`src/rtl/servo_pwm_multi.sv`:
```
// servo_pwm_multi: N-channel hobby-servo PWM generator.
// Each channel holds a target width, clamped to safe limits when it is written,
// and an active width that is loaded only at frame boundaries. A frame in
// progress is therefore never shortened or stretched. The optional slew limit
// caps how far the active width can move toward its target in one frame.
module servo_pwm_multi #(
  parameter int NUM_CH    = 2,
  parameter int TICK_DIV  = 10,
  parameter int FRAME_US  = 20000,
  parameter int PW_W      = 12,
  parameter int MIN_PW    = 1000,
  parameter int MAX_PW    = 2000,
  parameter int CENTER_PW = 1500,
  parameter int SLEW_STEP = 0,
  parameter int CH_W      = (NUM_CH > 1) ? $clog2(NUM_CH) : 1
) (
  input  logic              SYSCLK,
  input  logic              SYSRESET,
  input  logic              enable,
  input  logic              wr_en,
  input  logic [CH_W-1:0]   wr_ch,
  input  logic [PW_W-1:0]   wr_pw,
  output logic              wr_err,
  output logic              frame_start,
  output logic [NUM_CH-1:0] servo_out
);

  localparam int PS_W  = (TICK_DIV > 1) ? $clog2(TICK_DIV) : 1;
  localparam int FC_W  = (FRAME_US > 1) ? $clog2(FRAME_US) : 1;
  localparam int CMP_W = (FC_W > PW_W) ? FC_W : PW_W;

  localparam logic [PS_W-1:0] PS_LAST  = PS_W'(TICK_DIV - 1);
  localparam logic [FC_W-1:0] FC_LAST  = FC_W'(FRAME_US - 1);
  localparam logic [PW_W-1:0] MIN_V    = PW_W'(MIN_PW);
  localparam logic [PW_W-1:0] MAX_V    = PW_W'(MAX_PW);
  localparam logic [PW_W-1:0] CENTER_V = PW_W'(CENTER_PW);
  localparam logic [PW_W-1:0] STEP_V   = PW_W'(SLEW_STEP);
  localparam logic [CH_W:0]   NUM_CH_V = (CH_W + 1)'(NUM_CH);

  logic [PS_W-1:0] prescaler;
  logic [FC_W-1:0] frame_cnt;
  logic            en_frame;
  logic            tick;
  logic            boundary;
  logic            wr_valid;
  logic [PW_W-1:0] wr_clamped;
  logic [PW_W-1:0] target      [NUM_CH];
  logic [PW_W-1:0] active      [NUM_CH];
  logic [PW_W-1:0] next_active [NUM_CH];

  // Tick, frame boundary and write decode; the channel bound is checked one bit wider than wr_ch so NUM_CH itself is representable
  always_comb begin
    tick     = (prescaler == PS_LAST);
    boundary = tick && (frame_cnt == FC_LAST);
    wr_valid = ({1'b0, wr_ch} < NUM_CH_V);
    if (wr_pw < MIN_V) begin
      wr_clamped = MIN_V;
    end else if (wr_pw > MAX_V) begin
      wr_clamped = MAX_V;
    end else begin
      wr_clamped = wr_pw;
    end
  end

  // Width to load at the next boundary: the target itself, or a step of at most SLEW_STEP toward it
  always_comb begin
    for (int i = 0; i < NUM_CH; i++) begin
      next_active[i] = target[i];
      if (SLEW_STEP != 0) begin
        if (target[i] > active[i]) begin
          if ((target[i] - active[i]) > STEP_V) begin
            next_active[i] = active[i] + STEP_V;
          end
        end else if ((active[i] - target[i]) > STEP_V) begin
          next_active[i] = active[i] - STEP_V;
        end
      end
    end
  end

  // Prescaler divides SYSCLK down to the tick rate; frame_cnt counts ticks within a frame
  always_ff @(posedge SYSCLK) begin
    if (SYSRESET) begin
      prescaler <= '0;
      frame_cnt <= '0;
    end else begin
      if (tick) begin
        prescaler <= '0;
      end else begin
        prescaler <= prescaler + PS_W'(1);
      end
      if (boundary) begin
        frame_cnt <= '0;
      end else if (tick) begin
        frame_cnt <= frame_cnt + FC_W'(1);
      end
    end
  end

  // Frame boundary: latch enable and load active widths, so a frame never changes once it has started
  always_ff @(posedge SYSCLK) begin
    if (SYSRESET) begin
      frame_start <= 1'b0;
      en_frame    <= 1'b0;
      for (int i = 0; i < NUM_CH; i++) begin
        active[i] <= CENTER_V;
      end
    end else begin
      frame_start <= boundary;
      if (boundary) begin
        en_frame <= enable;
        for (int i = 0; i < NUM_CH; i++) begin
          active[i] <= next_active[i];
        end
      end
    end
  end

  // Target writes land immediately; a write on the boundary cycle only reaches active at the following boundary
  always_ff @(posedge SYSCLK) begin
    if (SYSRESET) begin
      wr_err <= 1'b0;
      for (int i = 0; i < NUM_CH; i++) begin
        target[i] <= CENTER_V;
      end
    end else begin
      wr_err <= wr_en && !wr_valid;
      for (int i = 0; i < NUM_CH; i++) begin
        if (wr_en && wr_valid && (wr_ch == CH_W'(i))) begin
          target[i] <= wr_clamped;
        end
      end
    end
  end

  // Registered PWM compare: channel i is high while the tick count is below its active width
  always_ff @(posedge SYSCLK) begin
    if (SYSRESET) begin
      servo_out <= '0;
    end else begin
      for (int i = 0; i < NUM_CH; i++) begin
        servo_out[i] <= en_frame && (CMP_W'(frame_cnt) < CMP_W'(active[i]));
      end
    end
  end

endmodule

```
`config.mk`:
```
export PLATFORM = asap7
export DESIGN_NAME = servo_pwm_multi
export DESIGN_NICKNAME = d
export VERILOG_FILES = /design/src/rtl/servo_pwm_multi.sv
export SDC_FILE = /design/constraint.sdc
export NUM_CORES = 1
export LEC_CHECK = 0
export BUFFER_PORTS_ARGS = -buffer_cell BUFx2_ASAP7_75t_R
export CORE_UTILIZATION = 45
export CORNER = WC
export DETAILED_ROUTE_END_ITERATION = 12
export GPL_TIMING_DRIVEN = 0
export PLACE_DENSITY_LB_ADDON = 0.2
export SYNTH_ARGS = -nofsm -noshare
export SYNTH_HDL_FRONTEND = slang
export SYNTH_SLANG_ARGS = --single-unit
```
`constraint.sdc`:
```
# times in ps, capacitances in fF
create_clock -name SYSCLK -period 580 [get_ports SYSCLK]
set_input_delay 87 -clock SYSCLK [delete_from_list [all_inputs] [get_ports SYSCLK]]
set_output_delay 87 -clock SYSCLK [all_outputs]
set_load 1 [all_outputs]
```
**Word level (Yosys, flattened, before mapping)**

Memory sizes are Yosys's and may differ from the RTL's.
Cells that the tools add are included.

- Register bits after elaboration: 23
- Memory bits (writable): 48
- Bits of input ports: 17
- Output and inout bits: 4
- Word-level logic and storage cells: 44
- Memories kept: 2

Memory list:

| memory | depth | width | rd ports | clocked after memory_dff | wr ports | line | RTL |
|---|---|---|---|---|---|---|---|
| active | 2 | 12 | 2 | 0 | 2 | 48 | `logic [PW_W-1:0] active [NUM_CH];` |
| target | 2 | 12 | 2 | 0 | 2 | 47 | `logic [PW_W-1:0] target [NUM_CH];` |

- Add/sub/neg operators: 2
- Magnitude comparators: 4
- Equality and inequality tests: 2
- Multiplexer cells: 17
- Bitwise logic cells: 5
- Reduce and logical (&&, ||, !) cells: 7

Operators by type and width:

| kind | count |
|---|---|
| 12-bit 2-to-1 mux | 6 |
| 15-bit by 12-bit < comparator with 1-bit output | 2 |
| 15-bit by 1-bit adder with 15-bit output, second input constant | 1 |
| 15-bit == test, second input constant | 1 |
| 12-bit by 11-bit > comparator with 1-bit output, second input constant | 1 |
| 12-bit by 10-bit < comparator with 1-bit output, second input constant | 1 |
| 1-bit 2-to-1 mux | 11 |
| 1-bit logical AND | 5 |
| 4-bit by 1-bit adder with 4-bit output, second input constant | 1 |
| 4-bit == test, second input constant | 1 |
| 1-bit bitwise OR | 4 |
| 2-bit OR reduction | 2 |
| 1-bit inverter | 1 |

**Depth between registers and ports, before layout**

Gate-level depths: netlist of the first run.

- Word-level depth: 6
- Gate-level depth with buffers: 8
- Depth with buffers taken out: 6

**Worst setup path after synthesis of the first run**

No wires, ideal clock.

- Path type: register to register
- Start point: register frame_cnt[0]
- End point: register frame_cnt[14]
- Arrival time: 507.9 ps
- Data required time: 551.7 ps
- Path slack: 43.8 ps
- Stages on the path, launching flop included: 8
- Path buffers: 1
- Path through: DFFHQNx1 -> OR2x2 -> OR5x1 -> OR5x1 -> BUFx3 -> OR5x1 -> XOR2x2 -> AND2x2

- Word-level cells in the longest chain between the ends: 3
- Elaborated cells between the ends (all ways): 4
- Those cells by class: add/sub: 1; eq/ne: 1; reduce/logical: 2

Ends and longest elaborated chain:

| what | line | RTL |
|---|---|---|
| from (decl) | 41 | `logic [FC_W-1:0] frame_cnt;` |
| from (signal assigned) | 95 | `frame_cnt <= frame_cnt + FC_W'(1);` |
| parallel branches: the longest is 3 deep, another holds 15-bit by 1-bit adder with 15-bit output | n/a |  |

Parallel ways; which one is timed is not known.
A chain may end at the register's enable or synchronous reset.

**Worst setup path after layout of the first run**

- Start point: register prescaler[2]
- End point: register frame_cnt[14]

- Word-level cells in the longest chain between the ends: 3

Ends and longest elaborated chain:

| what | line | RTL |
|---|---|---|
| from (decl) | 40 | `logic [PS_W-1:0] prescaler;` |
| from (signal assigned) | 90 | `prescaler <= prescaler + PS_W'(1);` |
| 4-bit == test * | 53 | `tick = (prescaler == PS_LAST);` |
| 1-bit logical AND | 54 | `boundary = tick && (frame_cnt == FC_LAST);` |
| 2-bit OR reduction (no line) | n/a |  |

Mark *: on every way between the ends. The rest lies on a longest branch, timed or not.

==> reports/qor.yml, run 1 <==
status: "finished clean"
coreArea_um2: 96.05
power.density_mw_per_mm2: 3901
syn_nets: 332
yosys.cell_types.count: 34
finalSetupTns_ps: 0
post-route-util_pct: 51.79
relSlewSlack_pct: 69.34
cts_tree: "built"
area_growth_pct: 11.47
drv_cap: 0
dp.cells: 406
post-route-period-util_pct: 94.49
start_util_pct: 46.46
io_buffers: 19
viasPerCell: 6.586
p_comb_share_pct: 6.9
root_buffer: "BUFx2"
path_clk_slew_ps: 57
fin_ws_ps: 31.94
htreeDepth: 3
final_cells: 423
ys_seq_elements: 67
ir_drop_mv: 1.317
gp_congestion: 0.5523
route.detailed.drc: 0
end_kind: "register"
gr-usage-all-layers_pct: 6.737
maxSlewViolCount: 0
finClkSkew_ps: 10.37
drt-total-wl_um: 733
cts_made_buffers: 9
overflow: 0
p_sw_mw: 0.04950
ys.flop_type: "DFFHQNx1"
critical_path_class: "reg -> reg"
critPathMaxFanout: 9
die_h_um: 11.96
grt_max_degree: 13
min_path_type: "in -> reg"
first_global_vias: 2616
clockBufferDepth: 2
tightest_slew_ps: 98.10
insertedDiodeCount: 0
p_seq_share_pct: 57.3
dieArea_um2: 143.0
crit_path_start_kind: "register"
dr.pass1.iters: 4
p_sw_share_pct: 25.51
power.leakage_nw: 626.1
clkPwrFrac_pct: 35.8
fmax_mhz: 1825
row_count: 36
hold_buffers: 0
period_minus_slack_ps: 548.1
crit_required_ps: 655
place_hpwl_um: 565.4
final_net_count: 363
setup-violations-final: 0
drt_iter0_markers: 65
syn_area_um2: 44.63
n_fill_cell: 513
p_int_mw: 0.1439
grt_pass1_wl_um: 1211
final_antenna_net_count: 0
dpl_worst_slack_ps: 23.38
hold_viol: 0
yosys_warnings: 1
cp.arrival_ps: 623
rsz0062_at_grt: "false"
clkLatencyLatePin_ps: 96
cts_sinks: 67
yosysSeqAreaShare_pct: 43.78
num_vias: 2786
async_flop_share_pct: 0
avgSynthCellArea_um2: 0.1417
boundaryPins: 21
die_x_um: 11.96
drive_gt1_share_pct: 34.47
wire_per_inst_um: 1.733
syn_inst: 315
-- worst paths after layout --
kind,from,end,slack (ps),cells past startpoint
min,enable,en_frame,14,2
max,prescaler[2],frame_cnt[14],32,7
min reg2reg,target[0][5],active[0][5],76,1
max reg2reg,prescaler[2],frame_cnt[14],32,7
-- logic make-up (layout without fill, tap and decap cells) --
logic type      after synthesis  count (layout)  share of synthesized area [%]
compound gates               87              87                          24.34
other cells                   1               1                        0.09801
flops                        67              67                          43.78
xor+xnor                     16              16                          5.750
buf+inv                      50              86                          6.272
simple gates                 91              91                          18.88
fa+ha+maj                     3               3                         0.8821
-- critical path: stages (launching register included) --
cell	delay, ps
DFFHQNx1	107
INVx1	37
OR5x1	98
OR5x1	77
BUFx3	42
OR5x1	83
XOR2x2	54
AND2x2	28
-- power by group through the flow --
| stage | Combinational [mW] | Sequential (mW) | Clock, mW |
|---|---|---|---|
| 2_1_floorplan | 0.00994 | 0.116 | 0 |
| 3_3_place_gp | 0.0132 | 0.116 | 0 |
| 3_5_place_dp | 0.0133 | 0.116 | 0 |
| 4_1_cts | 0.0133 | 0.111 | 0.0703 |
| 5_1_grt | 0.0140 | 0.111 | 0.0735 |
| 6_report | 0.0133 | 0.111 | 0.0696 |
-- layout make-up --
type / count / area (µm²) / area share, %
Clock inverter: 4 / 0.3645 / 0.7327
Sequential cell: 67 / 19.54 / 39.27
Tie cell: 1 / 0.04374 / 0.08792
Buffer: 15 / 1.283 / 2.579
Tap cell: 72 / 2.100 / 4.220
Inverter: 35 / 1.531 / 3.077
Clock buffer: 12 / 1.181 / 2.374
Timing Repair Buffer: 20 / 1.458 / 2.931
Multi-Input combinational cell: 197 / 22.25 / 44.72
-- cells in the mapped netlist (2+ instances only) --
master | count | area share, %
AND2x2 | 12 | 2.4
AND3x1 | 15 | 2.9
AND4x1 | 5 | 1.1
AO21x1 | 12 | 2.4
AO222x2 | 2 | 0.78
AO22x1 | 4 | 1.2
AO32x1 | 2 | 0.52
AOI21x1 | 2 | 0.52
AOI22x1 | 16 | 5.2
BUFx2 | 11 | 1.8
BUFx3 | 2 | 0.39
BUFx6f | 2 | 0.65
DFFHQNx1 | 67 | 44
INVx1 | 35 | 3.4
MAJx2 | 3 | 0.88
NAND2x1 | 18 | 3.5
NOR2x1 | 3 | 0.59
OA211x2 | 7 | 1.8
OA21x2 | 15 | 3.4
OAI21x1 | 7 | 1.8
OAI22x1 | 16 | 5.2
OR2x2 | 12 | 2.4
OR3x1 | 12 | 2.4
OR4x1 | 6 | 1.4
OR5x1 | 6 | 1.6
XNOR2x2 | 12 | 4.3
XOR2x2 | 4 | 1.4
-- timing repair --
item / CTS / global route
resized for setup: 0 / 1
endpoints found under the setup margin: 0 / 9
setup buffers: 0 / 1
-- stage by stage --
step	instance area (µm²)	power, mW	hold slack [ps]
floorplan	44.63	0.1255	73.69
global route	49.75	0.1989	7.977
CTS	49.66	0.1949	12.43
detailed placement	48.11	0.1292	78.03
global placement	48.11	0.1290	78.19
finish	49.75	0.1941	13.60
-- cell usage in the layout, fill, tap and decap left out, types with 15 or more instances in the layout --
master / count
AND3x1: 15
AOI22x1: 16
BUFx2: 39
DFFHQNx1: 67
INVx1: 35
NAND2x1: 18
OA21x2: 15
OAI22x1: 16
-- sequential cells by signal, indices dropped and copies added (netlist names) --
register,count
active,22
frame_cnt,15
target,22
en_frame,1
frame_start,1
servo_out,2
prescaler,4
-- per-layer routing --
metal	wire (µm)	share of wire, %	track usage (%)	up-vias
M1	-	-	-	1176
M3	352	48	13.05	79
M7	0	0	0	-
M6	0	0	0	0
M4	36	4.9	1.927	14
M5	13	1.8	1.936	0
M2	330	45	16.08	1517
No activity file was read; power rests on OpenSTA's default activity.
==> run 2: changes to the inputs <==
Settings changed: MAX_ROUTING_LAYER from default to M5.
==> run 2 against run 1 <==
Critical path depth is the same. Core utilization is the same. Non-clock buffer count is the same. Via count grew 0.50%. Register-to-register slack is essentially flat. Largest cell class unchanged.
==> reports/qor.yml, run 2 (same netlist as run 1, synthesis figures left out) <==
max_stage_delay_ps: 108
route.detailed.drc: 0
row_count: 36
cpMostUsedCell: "OR5x1"
coreArea_um2: 96.05
htreeDepth: 3
cts_made_buffers: 9
placed_cell_area_um2: 48.11
cts_tree: "built"
drt_iter0_markers: 73
path_clk_slew_ps: 57
grt_pass1_wl_um: 1210
grt_max_degree: 13
final_net_count: 363
gp_congestion: 0.5710
relSlewSlack_pct: 69.86
cts_sinks: 67
die_h_um: 11.96
end_kind: "register"
design_area_um2: 49.75
critical_path_class: "reg -> reg"
boundaryPins: 21
final_cell_mix: "67 x DFFHQNx1, 39 x BUFx2, 35 x INVx1, 18 x NAND2x1"
post-route-period-util_pct: 94.71
area_growth_pct: 11.47
period_minus_slack_ps: 549.3
finClkSkew_ps: 10.44
viasPerCell: 6.619
hold_viol: 0
ir_drop_mv: 1.307
power.leakage_nw: 626.1
wire_per_inst_um: 1.730
fmax_mhz: 1821
crit_required_ps: 654
status: "finished clean"
die_x_um: 11.96
crit_path_start_kind: "register"
start_util_pct: 46.46
num_vias: 2800
final_antenna_net_count: 0
n_fill_cell: 513
drive_gt1_share_pct: 34.47
layout_commonest_cell: "DFFHQNx1"
drv_cap: 0
place_hpwl_um: 565.4
rsz0062_at_grt: "false"
dieArea_um2: 143.0
maxSlewViolCount: 0
largestRegisters: "active: 22 flops, target: 22 flops, frame_cnt: 15 flops"
root_buffer: "BUFx2"
tightest_slew_ps: 96.44
overflow: 0
power.density_mw_per_mm2: 3896
cp.arrival_ps: 623
drt-total-wl_um: 732
cp_slowest_cell: "DFFHQNx1"
clkLatencyLatePin_ps: 95
final_cells: 423
insertedDiodeCount: 0
dr.pass1.iters: 4
finalSetupTns_ps: 0
gr-usage-all-layers_pct: 8.787
min_path_type: "in -> reg"
cp_cell_sequence: "INVx1, OR5x1, OR5x1, BUFx3, OR5x1, XOR2x2, AND2x2"
io_buffers: 19
first_global_vias: 2609
critPathMaxFanout: 9
dp.cells: 406
clockBufferDepth: 2
setup-violations-final: 0
==> run 2: cell counts in the layout (fill, tap and decap cells not counted) <==
No cell type changed its count.
==> run 2: metal layers <==
metal | routed length (µm) | GRT usage, % | share of wire [%] | vias up
M3 | 351 | 13.10 | 48 | 97
M7 | 0 | - | 0 | -
M5 | 12 | 1.906 | 1.6 | 0
M6 | 0 | - | 0 | 0
M1 | - | - | - | 1176
M2 | 341 | 16.55 | 47 | 1512
M4 | 27 | 1.381 | 3.7 | 15
==> run 2: area by class of cell <==
cell class / count / area, µm² / share of cell area (%)
tie: 1 / 0.04374 / 0.08792
tap: 72 / 2.100 / 4.220
clock inverter: 4 / 0.3645 / 0.7327
clock buffer: 12 / 1.181 / 2.374
inverter: 35 / 1.531 / 3.077
timing repair buffer: 20 / 1.458 / 2.931
sequential: 67 / 19.54 / 39.27
multi-input combinational: 197 / 22.25 / 44.72
buffer: 15 / 1.283 / 2.579
==> run 2: critical path: cells and delay by family, from the launching register on <==
kind          cells  cell delay (ps)
flops             1              108
xor+xnor          1               54
simple gates      4              286
buf+inv           2               79
==> run 2: what timing repair did <==
item,CTS,global route
hold buffers,0,0
setup buffers,0,1
setup endpoints to repair,0,9
hold endpoints to repair,0,0
gates resized for setup,0,1
==> run 2: worst paths after layout <==
check | from | to | slack, ps | cells after the start
setup reg to reg | prescaler[2] | frame_cnt[14] | 31 | 7
setup / recovery | prescaler[2] | frame_cnt[14] | 31 | 7
hold / removal | enable | en_frame | 15 | 2
hold reg to reg | target[0][16] | active[0][16] | 76 | 1
==> run 2: report_power, final <==
| group | internal (mW) | switching, mW | leakage (nW) |
|---|---|---|---|
| clock | 0.0292 | 0.0402 | 24.9 |
| sequential | 0.109 | 0.00176 | 193 |
| combinational | 0.00555 | 0.00735 | 408 |
| total | 0.144 | 0.0493 | 626 |
==> run 2: metrics by stage <==
step                      utilization (%)  setup slack (ps)  power [mW]  hold WS, ps
after floorplan                         -             43.84      0.1255        73.69
after global placement              50.09             26.26      0.1290        78.20
after detailed placement            50.09             23.31      0.1292        78.03
after CTS                           51.70             6.323      0.1949        12.41
after global routing                51.79             10.48      0.1989        8.005
final                               51.79             30.70      0.1938        15.11
==> run 3: changes to the inputs <==
Settings changed: ABC_AREA from default to 1.
==> run 3 against run 2 <==
Die area increased by 16%. Critical path type unchanged. Combinational power up 47%. Largest power group unchanged. Sequential cell count unchanged. Total power increased by 15%. Highest routed layer unchanged.
==> reports/qor.yml, run 3 <==
status: "finished clean"
final_cell_mix: "67 x DFFHQNx1, 61 x INVx1, 49 x NAND2x1, 38 x NOR2x1, 27 x BUFx2"
start_util_pct: 46.68
cts_made_buffers: 9
hold_buffers: 0
clkLatencyLatePin_ps: 91
async_flop_share_pct: 0
first_global_vias: 3223
ir_drop_mv: 1.766
grt_max_degree: 13
globalRoute.busiestLayer: "M2"
post-route-period-util_pct: 78.97
clockBufferDepth: 2
tightest_slew_ps: 129.6
cp_cell_sequence: "NOR2x2, NAND2x2, NOR3x1, AOI21x1, INVx2, BUFx6f, OAI22x1"
avgSynthCellArea_um2: 0.1261
drt-total-wl_um: 866
num_vias: 3197
drv_cap: 0
route.detailed.drc: 0
n_fill_cell: 600
finalSetupTns_ps: 0
ys_top_cells_by_area: "DFFHQNx1 37%, NAND2x1 8.1%, NOR2x1 6.3%, AOI21x1 5.1%, OAI21x1 5.1%"
final_antenna_net_count: 0
dieArea_um2: 165.4
final_net_count: 466
cpLargestDelayFamily: "simple AND/OR/NAND/NOR gates"
fin_ws_ps: 122.0
crit_required_ps: 646
final_cells: 532
end_kind: "register"
hold_viol: 0
viasPerCell: 6.009
yosys.cell_types.count: 35
area_growth_pct: 10.63
die_x_um: 12.86
ctsResizeCount: 0
critPathMaxFanout: 10
place_hpwl_um: 697.6
power.leakage_nw: 716.6
fmax_mhz: 2183
ys_top_cells_by_count: "67 x DFFHQNx1, 61 x INVx1, 49 x NAND2x1"
power.density_mw_per_mm2: 3810
synth_area_leader_cell: "DFFHQNx1"
crit_path_start_kind: "register"
yosysSeqAreaShare_pct: 36.80
coreArea_um2: 113.7
overflow: 0
setup-violations-final: 0
cts_setup_buffers: 0
gp_congestion: 0.5815
ys_seq_elements: 67
maxSlewViolCount: 0
insertedDiodeCount: 0
yosys.area.top_type_share_pct: 36.80
wire_per_inst_um: 1.628
dp.cells: 516
path_clk_slew_ps: 36
boundaryPins: 21
gr-usage-m2_pct: 15.12
rsz0062_at_grt: "false"
yosys_warnings: 1
m4_usage_pct: 1.208
max_stage_delay_ps: 110
period_minus_slack_ps: 458.0
grt_pass1_wl_um: 1458
min_path_type: "in -> reg"
critical_path_class: "reg -> reg"
relSlewSlack_pct: 59.49
largestRegisters: "active: 22 flops, target: 22 flops, frame_cnt: 15 flops"
dr.pass1.iters: 3
drt_iter0_markers: 38
cts_tree: "built"
dpl_worst_slack_ps: 127.8
cts_sinks: 67
drive_gt1_share_pct: 28.63
cp.arrival_ps: 524
row_count: 39
die_h_um: 12.86
io_buffers: 17
gr-usage-all-layers_pct: 8.930
yosysMostFrequentCell: "DFFHQNx1"
root_buffer: "BUFx4"
grtUsagem3_pct: 14.74
cp_num_buf_inv: 2
syn_area_um2: 53.09
ys.flop_type: "DFFHQNx1"
layout_commonest_cell: "DFFHQNx1"
htreeDepth: 3
syn_inst: 421
cp_slowest_cell: "DFFHQNx1"
syn_nets: 438
finClkSkew_ps: 6.370
-- run 3: cell types whose count changed after synthesis, moves of 9 or more --
cell     delta
NAND3x1    +10
AND2x2     +12
OR3x1       -9
AOI22x1    -16
AOI21x1    +21
OAI21x1    +16
NOR2x1     +35
NAND2x1    +31
INVx1      +26
-- run 3: layout make-up --
class	instances	area (µm²)	area share, %
Multi-Input combinational cell	270	28.96	49.30
Sequential cell	67	19.54	33.27
Inverter	64	2.843	4.841
Tap cell	78	2.274	3.873
Clock buffer	13	1.837	3.128
Buffer	19	1.706	2.905
Timing Repair Buffer	17	1.239	2.110
Clock inverter	3	0.2916	0.4965
Tie cell	1	0.04374	0.07448
-- run 3: worst paths after layout --
check	start	to	slack, ps	depth (start not counted)
max	prescaler[0]	active[0][0]	122	7
min	enable	en_frame	22	3
max reg2reg	prescaler[0]	active[0][0]	122	7
min reg2reg	target[0][5]	active[0][5]	71	1
-- run 3: cell families (layout without fill, tap and decap cells) --
group           Yosys count  after routing  share of synthesized area (%)
simple gates            165            165                          30.24
flops                    67             67                          36.80
other cells               1              1                        0.08239
xor+xnor                  9              9                          2.719
buf+inv                  83            116                          8.569
compound gates           90             90                          20.10
fa+ha+maj                 6              6                          1.483
-- run 3: worst reg2reg max path, stage delays in order (launching register included) --
cell and delay [ps]:
DFFHQNx1 110, NOR2x2 36, NAND2x2 43, NOR3x1 55, AOI21x1 74, INVx2 43
BUFx6f 46, OAI22x1 27
-- run 3: report_power, final --
part           switching [mW]  total, mW  internal (mW)
registers             0.00220      0.113          0.111
clock network          0.0407     0.0911         0.0504
logic                  0.0112     0.0195        0.00775
-- run 3: routing by layer --
layer,vias to the layer above,routed length (µm)
M1,1402,-
M2,1716,375
M3,65,447
M4,14,27
M5,0,16
M6,0,0
M7,-,0
-- run 3: stage by stage --
step,area [µm²],hold slack (ps),util [%],power [mW]
after floorplan,53.09,72.55,-,0.1330
after global placement,56.60,75.48,49.77,0.1368
after detailed placement,56.60,75.21,49.77,0.1370
after CTS,58.73,20.46,51.64,0.2246
after global routing,58.73,17.45,51.64,0.2290
final,58.73,21.76,51.64,0.2237
